===== src/rtl/fifo_pair_packer_if.sv =====
// Handshake bundle between the pair packer, the sync FIFO read port and the
// downstream valid/ready consumer. The packer uses the master view; the
// environment (FIFO plus consumer) uses the slave view.
interface fifo_pair_packer_if #(
   parameter int FIFO_WIDTH = 16,
   parameter int CNT_WIDTH  = 16
);
   logic                      fifo_empty;
   logic [FIFO_WIDTH-1:0]     fifo_data_out;
   logic                      fifo_rd_en;
   logic [2*FIFO_WIDTH-1:0]   out_data;
   logic                      out_valid;
   logic                      out_ready;
   logic                      out_partial;
   logic                      flush;
   logic [CNT_WIDTH-1:0]      out_count;

   modport master (
      input  fifo_empty,
      input  fifo_data_out,
      input  out_ready,
      input  flush,
      output fifo_rd_en,
      output out_data,
      output out_valid,
      output out_partial,
      output out_count
   );

   modport slave (
      output fifo_empty,
      output fifo_data_out,
      output out_ready,
      output flush,
      input  fifo_rd_en,
      input  out_data,
      input  out_valid,
      input  out_partial,
      input  out_count
   );
endinterface


===== src/rtl/fifo_pair_packer.sv =====
// Read-side consumer of a sync FIFO with one cycle read latency. Pops words
// (never while empty), pairs consecutive words into one double-width output
// word and hands it downstream over valid/ready. A flush drains a lone held
// half as a zero-padded partial word. Sustains one pop per cycle.
module fifo_pair_packer #(
   parameter int FIFO_WIDTH = 16,
   parameter int CNT_WIDTH  = 16
) (
   input logic                clk,
   input logic                rst,
   fifo_pair_packer_if.master bus
);

   // Older half waiting for its partner.
   logic [FIFO_WIDTH-1:0]   lo_q;
   logic                    lo_valid;
   // A pop was issued last cycle, so fifo_data_out carries a word now.
   logic                    rd_pend;

   logic [2*FIFO_WIDTH-1:0] out_data_q;
   logic                    out_valid_q;
   logic                    out_partial_q;
   logic [CNT_WIDTH-1:0]    out_count_q;

   logic                    stalled;
   logic                    xfer;
   logic                    pop;
   logic                    flush_go;
   logic [2:0]              occ;

   // Newer half goes in the upper bits, older half in the lower bits.
   function automatic logic [2*FIFO_WIDTH-1:0] pack_pair(
      input logic [FIFO_WIDTH-1:0] newer,
      input logic [FIFO_WIDTH-1:0] older
   );
      return {newer, older};
   endfunction

   // A lone half is emitted with a zero upper half.
   function automatic logic [2*FIFO_WIDTH-1:0] pad_lone(
      input logic [FIFO_WIDTH-1:0] older
   );
      return {{FIFO_WIDTH{1'b0}}, older};
   endfunction

   // Pop decision: count the half-word slots already committed (a stalled
   // output word counts as two, plus a held half, plus one in flight) and
   // only pop while fewer than three are committed. That guarantees a
   // returning word always has somewhere to land without overwriting.
   always_comb begin
      stalled  = out_valid_q && !bus.out_ready;
      xfer     = out_valid_q && bus.out_ready;
      occ      = {1'b0, stalled, 1'b0} + {2'b00, lo_valid} + {2'b00, rd_pend};
      pop      = !rst && !bus.fifo_empty && !bus.flush && (occ < 3'd3);
      flush_go = bus.flush && !rd_pend && lo_valid && !stalled;
   end

   assign bus.fifo_rd_en  = pop;
   assign bus.out_data    = out_data_q;
   assign bus.out_valid   = out_valid_q;
   assign bus.out_partial = out_partial_q;
   assign bus.out_count   = out_count_q;

   // Capture the first half of a pair when it returns from the FIFO.
   always_ff @(posedge clk) begin
      if (rd_pend && !lo_valid) begin
         lo_q <= bus.fifo_data_out;
      end
   end

   // Read tracking, pairing, flush drain and the output handshake register.
   always_ff @(posedge clk) begin
      if (rst) begin
         rd_pend       <= 1'b0;
         lo_valid      <= 1'b0;
         out_valid_q   <= 1'b0;
         out_partial_q <= 1'b0;
         out_data_q    <= '0;
         out_count_q   <= '0;
      end else begin
         rd_pend <= pop;

         // Accepted word leaves; a load below may refill in the same cycle.
         if (xfer) begin
            out_valid_q <= 1'b0;
            out_count_q <= out_count_q + CNT_WIDTH'(1);
         end

         if (rd_pend) begin
            if (!lo_valid) begin
               lo_valid <= 1'b1;
            end else begin
               out_data_q    <= pack_pair(bus.fifo_data_out, lo_q);
               out_valid_q   <= 1'b1;
               out_partial_q <= 1'b0;
               lo_valid      <= 1'b0;
            end
         end else if (flush_go) begin
            out_data_q    <= pad_lone(lo_q);
            out_valid_q   <= 1'b1;
            out_partial_q <= 1'b1;
            lo_valid      <= 1'b0;
         end
      end
   end

endmodule


===== src/flat_wrapper.sv =====
// flat-port wrapper written by rule: the top's interface ports become plain ports
module fifo_pair_packer_flat 
#(
   parameter int FIFO_WIDTH = 16,
   parameter int CNT_WIDTH  = 16
)
  (clk, rst, bus_fifo_empty, bus_fifo_data_out, bus_out_ready, bus_flush, bus_fifo_rd_en, bus_out_data, bus_out_valid, bus_out_partial, bus_out_count);
  fifo_pair_packer_if #(.FIFO_WIDTH(FIFO_WIDTH), .CNT_WIDTH(CNT_WIDTH)) bus_i ();
  input logic clk;
  input logic rst;
  input wire logic [$bits(bus_i.fifo_empty)-1:0] bus_fifo_empty;
  input wire logic [$bits(bus_i.fifo_data_out)-1:0] bus_fifo_data_out;
  input wire logic [$bits(bus_i.out_ready)-1:0] bus_out_ready;
  input wire logic [$bits(bus_i.flush)-1:0] bus_flush;
  output wire logic [$bits(bus_i.fifo_rd_en)-1:0] bus_fifo_rd_en;
  output wire logic [$bits(bus_i.out_data)-1:0] bus_out_data;
  output wire logic [$bits(bus_i.out_valid)-1:0] bus_out_valid;
  output wire logic [$bits(bus_i.out_partial)-1:0] bus_out_partial;
  output wire logic [$bits(bus_i.out_count)-1:0] bus_out_count;
  assign bus_i.fifo_empty = bus_fifo_empty;
  assign bus_i.fifo_data_out = bus_fifo_data_out;
  assign bus_i.out_ready = bus_out_ready;
  assign bus_i.flush = bus_flush;
  assign bus_fifo_rd_en = bus_i.fifo_rd_en;
  assign bus_out_data = bus_i.out_data;
  assign bus_out_valid = bus_i.out_valid;
  assign bus_out_partial = bus_i.out_partial;
  assign bus_out_count = bus_i.out_count;
  fifo_pair_packer #(.FIFO_WIDTH(FIFO_WIDTH), .CNT_WIDTH(CNT_WIDTH)) u_core (.clk(clk), .rst(rst), .bus(bus_i));
endmodule

===== config.mk =====
export PLATFORM = ihp-sg13g2
export DESIGN_NAME = fifo_pair_packer_flat
export DESIGN_NICKNAME = d
export VERILOG_FILES = /design/src/rtl/fifo_pair_packer_if.sv /design/src/rtl/fifo_pair_packer.sv /design/src/flat_wrapper.sv
export SDC_FILE = /design/constraint.sdc
export NUM_CORES = 1
export LEC_CHECK = 0
export BUFFER_PORTS_ARGS = -buffer_cell sg13g2_buf_2
export CAP_MARGIN = 5
export CELL_PAD_IN_SITES_DETAIL_PLACEMENT = 1
export CELL_PAD_IN_SITES_GLOBAL_PLACEMENT = 2
export CORE_AREA = 20 20 155 158
export CTS_CLUSTER_DIAMETER = 200
export DETAILED_ROUTE_END_ITERATION = 10
export DIE_AREA = 0 0 175 178
export GPL_ROUTABILITY_DRIVEN = 0
export PLACE_DENSITY_LB_ADDON = 0.1
export SYNTH_ARGS = -nofsm -noshare
export SYNTH_HDL_FRONTEND = slang
export SYNTH_SLANG_ARGS = --single-unit

===== constraint.sdc =====
create_clock -name clk -period 1.1 [get_ports clk]
set_input_delay 0.11 -clock clk [delete_from_list [all_inputs] [get_ports clk]]
set_output_delay 0.11 -clock clk [all_outputs]
set_load 0.02 [all_outputs]

### After elaboration in Yosys (flattened, before gate mapping)

Index checks and enable logic that the tools add are counted.
W data, S select, Z words.

| storage, ports and cells | value |
|---|---|
| bits in registers | 68 |
| bits of input ports | 21 |
| output and inout port bits | 51 |
| logic and storage cells | 43 |

| operators by class | value |
|---|---|
| add/sub/neg operators | 3 |
| order comparisons | 1 |
| equality and inequality tests | 1 |
| multiplexer cells | 13 |
| reduce and logical (&&, ||, !) cells | 18 |

Operator list:

| operator | count |
|---|---|
| $mux W32 | 3 |
| $add A16 B1 Y16 const B | 1 |
| $mux W1 | 10 |
| $logic_and A1 B1 Y1 | 9 |
| $logic_not A1 Y1 | 7 |
| $add A2 B1 Y3 | 1 |
| $add A3 B1 Y3 | 1 |
| $lt A3 B2 Y1 const B | 1 |
| $ne A2 B1 Y1 const B | 1 |
| $reduce_and A2 Y1 | 1 |
| $reduce_bool A2 Y1 | 1 |

### Logic depth before layout (Yosys ltp)

Gate-level depths: netlist of the first run.

| depth | value |
|---|---|
| word-level depth | 6 |
| depth in mapped cells | 6 |
| depth with buffers taken out | 4 |

### Worst setup path after synthesis of the first run

OpenSTA, ideal clock, no wires.

| timing path | value |
|---|---|
| path type | flip-flop to flip-flop |
| from | register u_core.out_valid_q, in the netlist u_core.bus.out_valid |
| to | register u_core.out_count_q[15], in the netlist u_core.bus.out_count[15] |
| library setup time | 0.118 ns |
| data arrival time | 0.946 ns |
| data required time | 0.982 ns |
| slack | 0.036 ns |
| cell stages (with the launch flop) | 6 |
| path buffers | 1 |
| period minus slack after synthesis | 1.064 ns |
| cells stage by stage | dfrbpq_1 > nand4_1 > buf_1 > nor4_2 > nand2_1 > mux2_1 |

| on the way | value |
|---|---|
| longest elaborated chain between the ends | 1 |

Ends and longest elaborated chain:

| what | line | RTL |
|---|---|---|
| start: declaration | fifo_pair_packer.sv:21 | `logic out_valid_q;` |
| start signal: assignment | fifo_pair_packer.sv:76 | `out_valid_q <= 1'b0;` |
| start signal: assignment | fifo_pair_packer.sv:85 | `out_valid_q <= 1'b0;` |
| start signal: assignment | fifo_pair_packer.sv:94 | `out_valid_q <= 1'b1;` |
| $logic_and A1 B1 Y1 | fifo_pair_packer.sv:52 | `xfer = out_valid_q && bus.out_ready;` |
| end signal: assignment | fifo_pair_packer.sv:86 | `out_count_q <= out_count_q + CNT_WIDTH'(1);` |
| end: declaration | fifo_pair_packer.sv:23 | `logic [CNT_WIDTH-1:0] out_count_q;` |

Every way passes these cells.
A chain may end at the register's enable or synchronous reset.

### Worst setup path after layout of the first run

| timing path | value |
|---|---|
| from | register u_core.out_count_q[7], in the netlist u_core.bus.out_count[7] |
| to | register u_core.out_count_q[11], in the netlist u_core.bus.out_count[11] |

| on the way | value |
|---|---|
| longest elaborated chain between the ends | 1 |

Ends and longest elaborated chain:

| what | line |
|---|---|
| $add A16 B1 Y16 | fifo_pair_packer.sv:86 |

Every way passes these cells.

==> reports/qor.csv, run 1 <==
stage;metric;value;unit
timing;fanout_violations;1;
run_status;outcome;finished with violations;
route;vias;2332;
floorplanning;start_util;0.302;
synthesis;synth.avg_cell_area;20.6;um2
layout;layout_common_cells;buf_2 (78), tiehi (68), dfrbpq_1 (66);
route;wl_metal4;3;um
timing;rsz0062_at_grt;true;
timing;worst_pin_slew;0.206;ns
layout;syn_to_final_growth;40.1;%
timing;fin_crit;1.07;ns
route;via_per_inst;4.88;
layout;drive_gt1_frac;0.228;
layout;finalNonFillerCells;478;
synthesis;synth_seq_area_share;0.619;
synthesis;netlist_instances;261;
floorplanning;die-height;178;um
route;route.metal3.wl;5000;um
global_routing;grt_pass1_vias;2678;
route;routed_wl;11400;um
clocking;htree_num_levels;4;
placement;io_buffer_count;71;
floorplanning;tap_cells;0;
route;final_antenna_net_count;0;
global_routing;overflow;0;
placement;dp.cells;423;
synthesis;synth_top_area_cell;dfrbpq_1;
floorplanning;die_x;175;um
timing;timing.slew.headroom;0.918;
layout;antenna_cells;0;
timing;hold_violations;0;
timing;fin_crit_sh;0.972;
setup_path;path_class;reg2reg;
setup_path;worstPathMaxFanout;5;
route;wl_metal2;6360;um
setup_path;cp.required;1.31;ns
timing;tns;0;ns
floorplanning;dieArea;31200;um2
synthesis;ys_ff_latch;68;
timing;drv_slew;0;
clocking;cts_tree;done;
timing;max_freq;936;MHz
route;drc;0;
flow_run;cap_viol_max_count;0;
power;vdd_drop_max;0.00939;V
synthesis;yosysWarnings;1;
hold_path;min_path_type;in2reg;
timing;setup_viol;0;
layout;fin_nets;489;
clocking;clock_latency;0.34;ns
synthesis;ys.flop_type;dfrbpq_1;
route;first_pass_iters;4;
synthesis;synth.area.top_cells;dfrbpq_1 (62%), mux2_1 (6.1%), a21o_1 (4.0%);
route;drt_iter0_markers;66;
clocking;clk_pin_slew;0.03;ns
global_routing;grt_pass1_wl;17500;um
global_routing;gr-usage-all-layers;0.0512;
clocking;cts_buffer_depth;2;
synthesis;synth_top_cell_area_share;0.619;
power;power_density;767;nW/um2
synthesis;netlist_area;5380;um2
route;wire_per_inst;23.8;um
clocking;root_buffer;buf_4;
setup_path;endpoint_kind;flip-flop;
floorplanning;ioPinCount;72;
power;cellLeakagePower;645;nW
clocking;numCtsBuffers;17;
run_status;violations;fanout limit;
floorplanning;num_rows;35;
setup_path;cp.arrival;1.28;ns
synthesis;ys_types;29;
placement;dp_hpwl;8690;um
setup_path;start_kind;flip-flop;
layout;final_common_cell;buf_2;
floorplanning;coreArea;17800;um2
global_routing;antenna_found_initial;0;
timing;clock-skew-final;0.00416;ns
global_routing;grt_start_max_net_pins;17;
clocking;clock-sinks;68;
[power breakdown]
part / switching, mW / internal (mW)
Clock: 0.731 / 1.13
Combinational: 0.159 / 0.169
Sequential: 0.0533 / 3.54
Total: 0.944 / 4.84
[worst max-delay path, stage by stage, from the launching register on]
cell	delay, ns
dfrbpq_1	0.20
nand4_1	0.13
buf_2	0.13
buf_1	0.10
nor4_1	0.20
xnor2_1	0.14
nor2_1	0.05
[layer usage]
layer / track usage / up-vias / share of wire
Metal5: 0 / - / 0
Metal4: 0 / 0 / 0.00026
Metal3: 0.0819 / 2 / 0.44
Metal2: 0.129 / 1003 / 0.56
Metal1: - / 1327 / -
[synthesized netlist by cell type, types with 2 or more instances]
cell type and n:
dfrbpq_1 68, nor2_1 20, nand3_1 19, mux2_1 18, a21o_1 17, a21oi_1 17, and2_1 16, o21ai_1 16
xnor2_1 11, buf_1 10, nand2_1 8, nor4_1 7, inv_1 6, nand4_1 4, buf_2 3, nor2b_1 3
nor3_1 3, xor2_1 3, a21oi_2 2
[worst paths after layout]
path                                 from                        to  slack [ns]  depth (start not counted)
hold / removal              bus_out_ready   u_core.bus.out_count[0]        0.05                          4
hold reg to reg            u_core.lo_q[1]    u_core.bus.out_data[1]        0.30                          2
setup reg to reg  u_core.bus.out_count[7]  u_core.bus.out_count[11]        0.03                          6
setup / recovery  u_core.bus.out_count[7]  u_core.bus.out_count[11]        0.03                          6
[flip-flops by register name (all words and copies together), names as in the netlist]
name                    flops
u_core.bus.out_count       16
u_core.bus.out_data        32
u_core.bus.out_partial      1
u_core.bus.out_valid        1
u_core.lo_q                16
u_core.lo_valid             1
u_core.rd_pend              1
[repair_timing]
item                       4_1_cts  5_1_grt
hold endpoints to repair        32        0
hold buffers                    20        0
setup buffers                    0        7
pin swaps                        0        1
gates resized for setup          2        6
setup endpoints to repair        1       10
[metrics by stage]
step / area, um2 / utilization / hold WS, ns / setup WS (ns) / power (mW)
6_report: 7530 / 0.424 / 0.0498 / 0.0312 / 5.78
3_5_place_dp: 6670 / 0.375 / 0.260 / 0.0781 / 3.91
5_1_grt: 7530 / 0.424 / 0.0571 / -0.0673 / 6.01
2_1_floorplan: 5860 / - / 0.169 / 0.0360 / 3.80
3_3_place_gp: 6670 / 0.375 / 0.260 / 0.0929 / 3.91
4_1_cts: 7460 / 0.420 / 0.0382 / 0.00153 / 5.85
[cell type report]
cell class	count	area (um2)
clock buffers	17	392
repair buffers	136	1320
multi-input cells	170	1890
inverters	7	39.9
fillers	1220	10200
clock inverters	12	65.3
flip-flops and latches	68	3330
tie cells	68	494
[cells by family after synthesis]
kind of cell | share of synthesized area
xor gates and xnor gates | 0.0378
AOI/OAI and AO/OA | 0.104
other | 0.00135
and+or+nand+nor | 0.144
buffers and inverters | 0.0331
DFF | 0.619
muxes | 0.0607
No activity file was read; power rests on OpenSTA's default activity.
==> run 2: changes to the inputs <==
MAX_ROUTING_LAYER = Metal4   (was default)
==> run 2 against run 1 <==
Against the previous run:
- the run still ends with fanout limit unresolved
- cell area is 0.12% higher
- die area unchanged
- global-route usage grew 2.0 points
- via count fell by 0.13%
- first-iteration DRC count fell by 20%
- combinational power hardly changed
- cell count grew 0.21%
==> reports/qor.csv, run 2 (synthesis gave the netlist of run 1 again) <==
stage;metric;value;unit;change
setup_path;worstPathMaxFanout;5;;unchanged
setup_path;r2r-start;u_core.bus.out_count[7];;unchanged
route;wire_per_inst;23.8;um;about the same
route;vias;2329;;was 2,332
timing;worst_slack;0.0450;ns;was 0.0312 ns
global_routing;gr-usage-all-layers;0.0714;;was 0.0512
floorplanning;tap_cells;0;;unchanged
layout;final_common_cell;buf_2;;unchanged
floorplanning;die_x;175;um;unchanged
setup_path;cp.arrival;1.27;ns;was 1.28 ns
setup_path;r2r_slack;0.05;ns;was 0.03 ns
layout;layout_common_cells;buf_2 (79), tiehi (68), dfrbpq_1 (66);;was buf_2 (78), tiehi (68), dfrbpq_1 (66)
timing;fanout_violations;1;;unchanged
clocking;cts_tree;done;;unchanged
setup_path;cp.required;1.31;ns;about the same
hold_path;hold_path_end;u_core.bus.out_count[0];;unchanged
clocking;numCtsBuffers;17;;unchanged
timing;tns;0;ns;unchanged
clocking;clock_latency;0.33;ns;was 0.34 ns
power;cellLeakagePower;644;nW;was 645 nW
global_routing;overflow;0;;unchanged
power;power_density;767;nW/um2;about the same
run_status;violations;fanout limit;;unchanged
timing;rsz0062_at_grt;true;;unchanged
timing;timing.slew.headroom;0.918;;about the same
timing;max_freq;948;MHz;was 936 MHz
timing;setup_viol;0;;unchanged
route;routed_wl;11400;um;about the same
clocking;htree_num_levels;4;;unchanged
layout;seq_area;3330;um2;unchanged
global_routing;grt_pass1_wl;17600;um;was 17,500 um
clocking;cts_buffer_depth;2;;unchanged
setup_path;reg2reg_depth;6;;unchanged
hold_path;holdPathStages;4;;unchanged
timing;drv_slew;0;;unchanged
floorplanning;start_util;0.302;;unchanged
placement;dp.cells;423;;unchanged
timing;fin_crit;1.05;ns;was 1.07 ns
floorplanning;ioPinCount;72;;unchanged
route;drt_iter0_markers;53;;was 66
placement;dp_slack;0.0781;ns;unchanged
layout;fill_cells;1221;;was 1,220
layout;multiInputGateArea;1890;um2;unchanged
layout;fin_nets;490;;was 489
global_routing;antenna_found_initial;0;;unchanged
timing;worst_pin_slew;0.207;ns;was 0.206 ns
timing;clock-skew-final;0.00212;ns;was 0.00416 ns
layout;largest_reg_flops;32;;unchanged
clocking;clock-sinks;68;;unchanged
setup_path;timing.rr.end;u_core.bus.out_count[11];;unchanged
hold_path;min_from;bus_out_ready;;unchanged
floorplanning;num_rows;35;;unchanged
timing;hold_violations;0;;unchanged
floorplanning;coreArea;17800;um2;unchanged
power;vdd_drop_max;0.00942;V;was 0.00939 V
flow_run;cap_viol_max_count;0;;unchanged
run_status;outcome;finished with violations;;unchanged
floorplanning;dieArea;31200;um2;unchanged
route;via_per_inst;4.86;;was 4.88
setup_path;endpoint_kind;flip-flop;;unchanged
layout;drive_gt1_frac;0.230;;was 0.228
placement;dp_hpwl;8690;um;unchanged
setup_path;start_kind;flip-flop;;unchanged
route;final_antenna_net_count;0;;unchanged
timing;holdWs;0.0491;ns;was 0.0498 ns
hold_path;min_path_type;in2reg;;unchanged
placement;io_buffer_count;71;;unchanged
layout;syn_to_final_growth;40.2;%;was 40.1%
global_routing;grt_pass1_vias;2697;;was 2,678
layout;finalNonFillerCells;479;;was 478
timing;fin_crit_sh;0.959;;was 0.972
clocking;clk_pin_slew;0.03;ns;about the same
route;first_pass_iters;4;;unchanged
floorplanning;die-height;178;um;unchanged
global_routing;grt_start_max_net_pins;17;;unchanged
setup_path;path_class;reg2reg;;unchanged
layout;antenna_cells;0;;unchanged
route;drc;0;;unchanged
clocking;root_buffer;buf_4;;unchanged
[run 2: final cells by class]
class                   instances  area share
tie cells                      68      0.0654
repair buffers                137       0.176
inverters                       7     0.00529
multi-input cells             170       0.251
clock inverters                12     0.00866
flip-flops and latches         68       0.442
clock buffers                  17      0.0520
[run 2: how the worst max path moves through the flow]
stage / from / to / slack, ns / cells past startpoint
after floorplan: u_core.bus.out_valid / u_core.bus.out_count[15] / 0.04 / 5
final: u_core.bus.out_count[7] / u_core.bus.out_count[11] / 0.05 / 6
after detailed placement: u_core.bus.out_count[7] / u_core.bus.out_count[15] / 0.08 / 5
after global placement: bus_out_ready / u_core.bus.out_count[10] / 0.09 / 7
after CTS: u_core.lo_valid / bus_fifo_rd_en / 0.002 / 4
after global routing: u_core.bus.out_count[7] / u_core.bus.out_count[11] / -0.07 / 6
[run 2: critical path, stage by stage (launching register included)]
cell      delay, ns
dfrbpq_1       0.20
nand4_1        0.13
buf_2          0.13
buf_1          0.10
nor4_1         0.20
xnor2_1        0.14
nor2_1         0.04
[run 2: per-layer routing]
layer,track usage,routed length (um),vias to the layer above
Metal5,-,0,-
Metal2,0.128,6390,1002
Metal4,0,3,0
Metal1,-,-,1325
Metal3,0.0828,5010,2
[run 2: per-stage QoR]
stage | power (mW) | utilization | area (um2)
after floorplan | 3.80 | - | 5860
after global placement | 3.91 | 0.375 | 6670
after global routing | 6.01 | 0.424 | 7540
after detailed placement | 3.91 | 0.375 | 6670
final | 5.78 | 0.424 | 7540
after CTS | 5.85 | 0.420 | 7460
[run 2: where the power goes]
group | internal [mW] | switching (mW)
Clock | 1.13 | 0.732
Combinational | 0.170 | 0.160
Sequential | 3.54 | 0.0535
Total | 4.84 | 0.946
[run 2: repair_timing]
action | in CTS | in global routing
hold endpoints to repair | 32 | 0
setup endpoints to repair | 1 | 10
cloned | 0 | 0
pin swaps | 0 | 2
gates resized for setup | 2 | 7
setup buffers | 0 | 8
hold buffers | 20 | 0
==> run 3: changes to the inputs <==
clock period = 1.15 ns   (was 1.1 ns; I/O delays follow)
==> run 3 against run 2 <==
Against the previous run:
- the flow still finishes with violations (fanout limit)
- first-iteration DRC count increased by 26%
- clock skew rose by 0.0029 ns
- global-route usage about the same
- sequential share of layout area up 0.96 points
- non-clock buffer count down 18
- combinational power fell by 8.5%
- routed wire length down 2.1%
- clock-buffer cell count unchanged
- hold slack improved by 0.014 ns
- core utilization is 0.90 points lower
- register-to-register slack better by 0.05 ns
- flip-flop and latch count did not move
- critical path type is now reg2out
- largest power group unchanged
==> reports/qor.csv, run 3 (synthesis gave the netlist of run 1 again) <==
stage;metric;value;unit;change
power;power_density;747;nW/um2;was 767 nW/um2
layout;fin_nets;472;;was 490
floorplanning;num_rows;35;;unchanged
clocking;clk_pin_slew;0.03;ns;about the same
global_routing;gr-usage-all-layers;0.0710;;was 0.0714
clocking;clock_latency;0.33;ns;about the same
layout;final_cell_area;7380;um2;was 7540 um2
floorplanning;coreArea;17800;um2;unchanged
setup_path;start_kind;flip-flop;;unchanged
global_routing;overflow;0;;unchanged
route;final_antenna_net_count;0;;unchanged
timing;fanout_violations;1;;unchanged
route;drc;0;;unchanged
placement;dpl_cell_area;6600;um2;was 6670 um2
layout;drive_gt1_frac;0.228;;was 0.230
timing;worst_pin_slew;0.214;ns;was 0.207 ns
floorplanning;dieArea;31200;um2;unchanged
placement;dp_hpwl;8490;um;was 8690 um
floorplanning;tap_cells;0;;unchanged
hold_path;min_path_type;in2reg;;unchanged
clocking;clock-sinks;68;;unchanged
route;routed_wl;11200;um;was 11,400 um
setup_path;critPathBufInv;1;;was 2
setup_path;crit_slowest_cell;dfrbpq_2;;was dfrbpq_1
layout;syn_to_final_growth;37.3;%;was 40.2%
layout;antenna_cells;0;;unchanged
timing;max_freq;921;MHz;
global_routing;grt_start_max_net_pins;17;;unchanged
setup_path;cp.required;1.03;ns;was 1.31 ns
floorplanning;die-height;178;um;unchanged
flow_run;cap_viol_max_count;0;;unchanged
clocking;numCtsBuffers;17;;unchanged
placement;io_buffer_count;71;;unchanged
floorplanning;die_x;175;um;unchanged
timing;timing.slew.headroom;0.915;;was 0.918
global_routing;grt_pass1_vias;2580;;was 2,697
setup_path;crit_family;simple AND/OR/NAND/NOR gates;;unchanged
timing;hold_violations;0;;unchanged
timing;rsz0062_at_grt;true;;unchanged
clocking;root_buffer;buf_4;;unchanged
setup_path;crit_path_cell_trace;nor2_2, nor2_1, nor4_2, buf_2;;was nand4_1, buf_2, buf_1, nor4_1, xnor2_1, nor2_1
timing;drv_slew;0;;unchanged
route;first_pass_iters;4;;unchanged
setup_path;cp.arrival;0.97;ns;was 1.27 ns
clocking;cts_buffer_depth;2;;unchanged
timing;fin_crit_sh;0.944;;
power;vdd_drop_max;0.00637;V;was 0.00942 V
layout;largest_reg_flops;32;;unchanged
global_routing;antenna_found_initial;0;;unchanged
route;vias;2278;;was 2,329
timing;setup_viol;0;;unchanged
setup_path;endpoint_kind;output pin;;was flip-flop
run_status;violations;fanout limit;;unchanged
setup_path;path_class;reg2out;;was reg2reg
floorplanning;ioPinCount;72;;unchanged
power;cellLeakagePower;657;nW;was 644 nW
run_status;outcome;finished with violations;;unchanged
setup_path;critical-path-max-stage-delay;0.24;ns;was 0.20 ns
route;wire_per_inst;24.2;um;was 23.8 um
timing;clock-skew-final;0.00506;ns;was 0.00212 ns
route;via_per_inst;4.94;;was 4.86
layout;final_common_cell;buf_2;;unchanged
power;fin_total_pwr;5.52;mW;was 5.78 mW
clocking;cts_tree;done;;unchanged
layout;layout_common_cells;buf_2 (76), tiehi (68), dfrbpq_1 (66);;was buf_2 (79), tiehi (68), dfrbpq_1 (66)
clocking;htree_num_levels;4;;unchanged
setup_path;worstPathMaxFanout;8;;was 5
route;drt_iter0_markers;67;;was 53
floorplanning;start_util;0.302;;unchanged
timing;fin_crit;1.09;ns;
global_routing;grt_pass1_wl;17500;um;was 17,600 um
run 3: cell types whose count changed in the layout (fill, tap and decap cells not counted), sizes merged:
cell	change
buf	-17
dlygate4sd3	-1
run 3: final cells by class:
| cell class | count | area [um2] |
|---|---|---|
| Multi-Input combinational cell | 170 | 1880 |
| Clock buffer | 17 | 392 |
| Clock inverter | 12 | 65.3 |
| Timing Repair Buffer | 119 | 1180 |
| Inverter | 7 | 39.9 |
| Tie cell | 68 | 494 |
| Fill cell | 1208 | 10400 |
| Sequential cell | 68 | 3330 |
run 3: worst paths after layout:
| kind | end | cells past startpoint | slack [ns] | startpoint |
|---|---|---|---|---|
| worst max register to register | u_core.bus.out_count[13] | 5 | 0.10 | u_core.bus.out_count[1] |
| worst min register to register | u_core.bus.out_data[8] | 2 | 0.30 | u_core.lo_q[8] |
| worst max-delay path | bus_fifo_rd_en | 4 | 0.06 | u_core.lo_valid |
| worst min-delay path | u_core.bus.out_count[1] | 4 | 0.06 | bus_out_ready |
run 3: power breakdown:
| group | switching (mW) | internal (mW) | total (mW) |
|---|---|---|---|
| Clock | 0.694 | 1.08 | 1.77 |
| Combinational | 0.146 | 0.155 | 0.302 |
| Sequential | 0.0551 | 3.39 | 3.44 |
run 3: metal layers:
layer | global-route usage | vias up | wire, um
Metal5 | - | - | 0
Metal4 | 0 | 0 | 39
Metal3 | 0.0812 | 10 | 5000
Metal1 | - | 1282 | -
Metal2 | 0.128 | 986 | 6120
run 3: metrics by stage:
stage | hold slack (ns) | util | setup WS [ns] | setup TNS [ns] | instances
after global routing | 0.0444 | 0.415 | -0.00970 | -0.00970 | 461
after global placement | 0.263 | 0.371 | 0.112 | 0 | 414
after CTS | 0.0478 | 0.415 | 0.00929 | 0 | 461
final | 0.0626 | 0.415 | 0.0646 | 0 | 461
after floorplan | 0.174 | - | 0.0860 | 0 | 328
after detailed placement | 0.260 | 0.371 | 0.0815 | 0 | 414
run 3: worst min-delay path, stage by stage:
cell	delay [ns]
buf_2	0.08
nand3_1	0.06
xor2_1	0.08
nor2_1	0.03
run 3: repair_timing:
item                                    CTS  global route
setup buffers                             0             0
endpoints found under the setup margin    1             8
hold endpoints to repair                 23             0
resized for setup                         3             3
hold buffers                             19             0
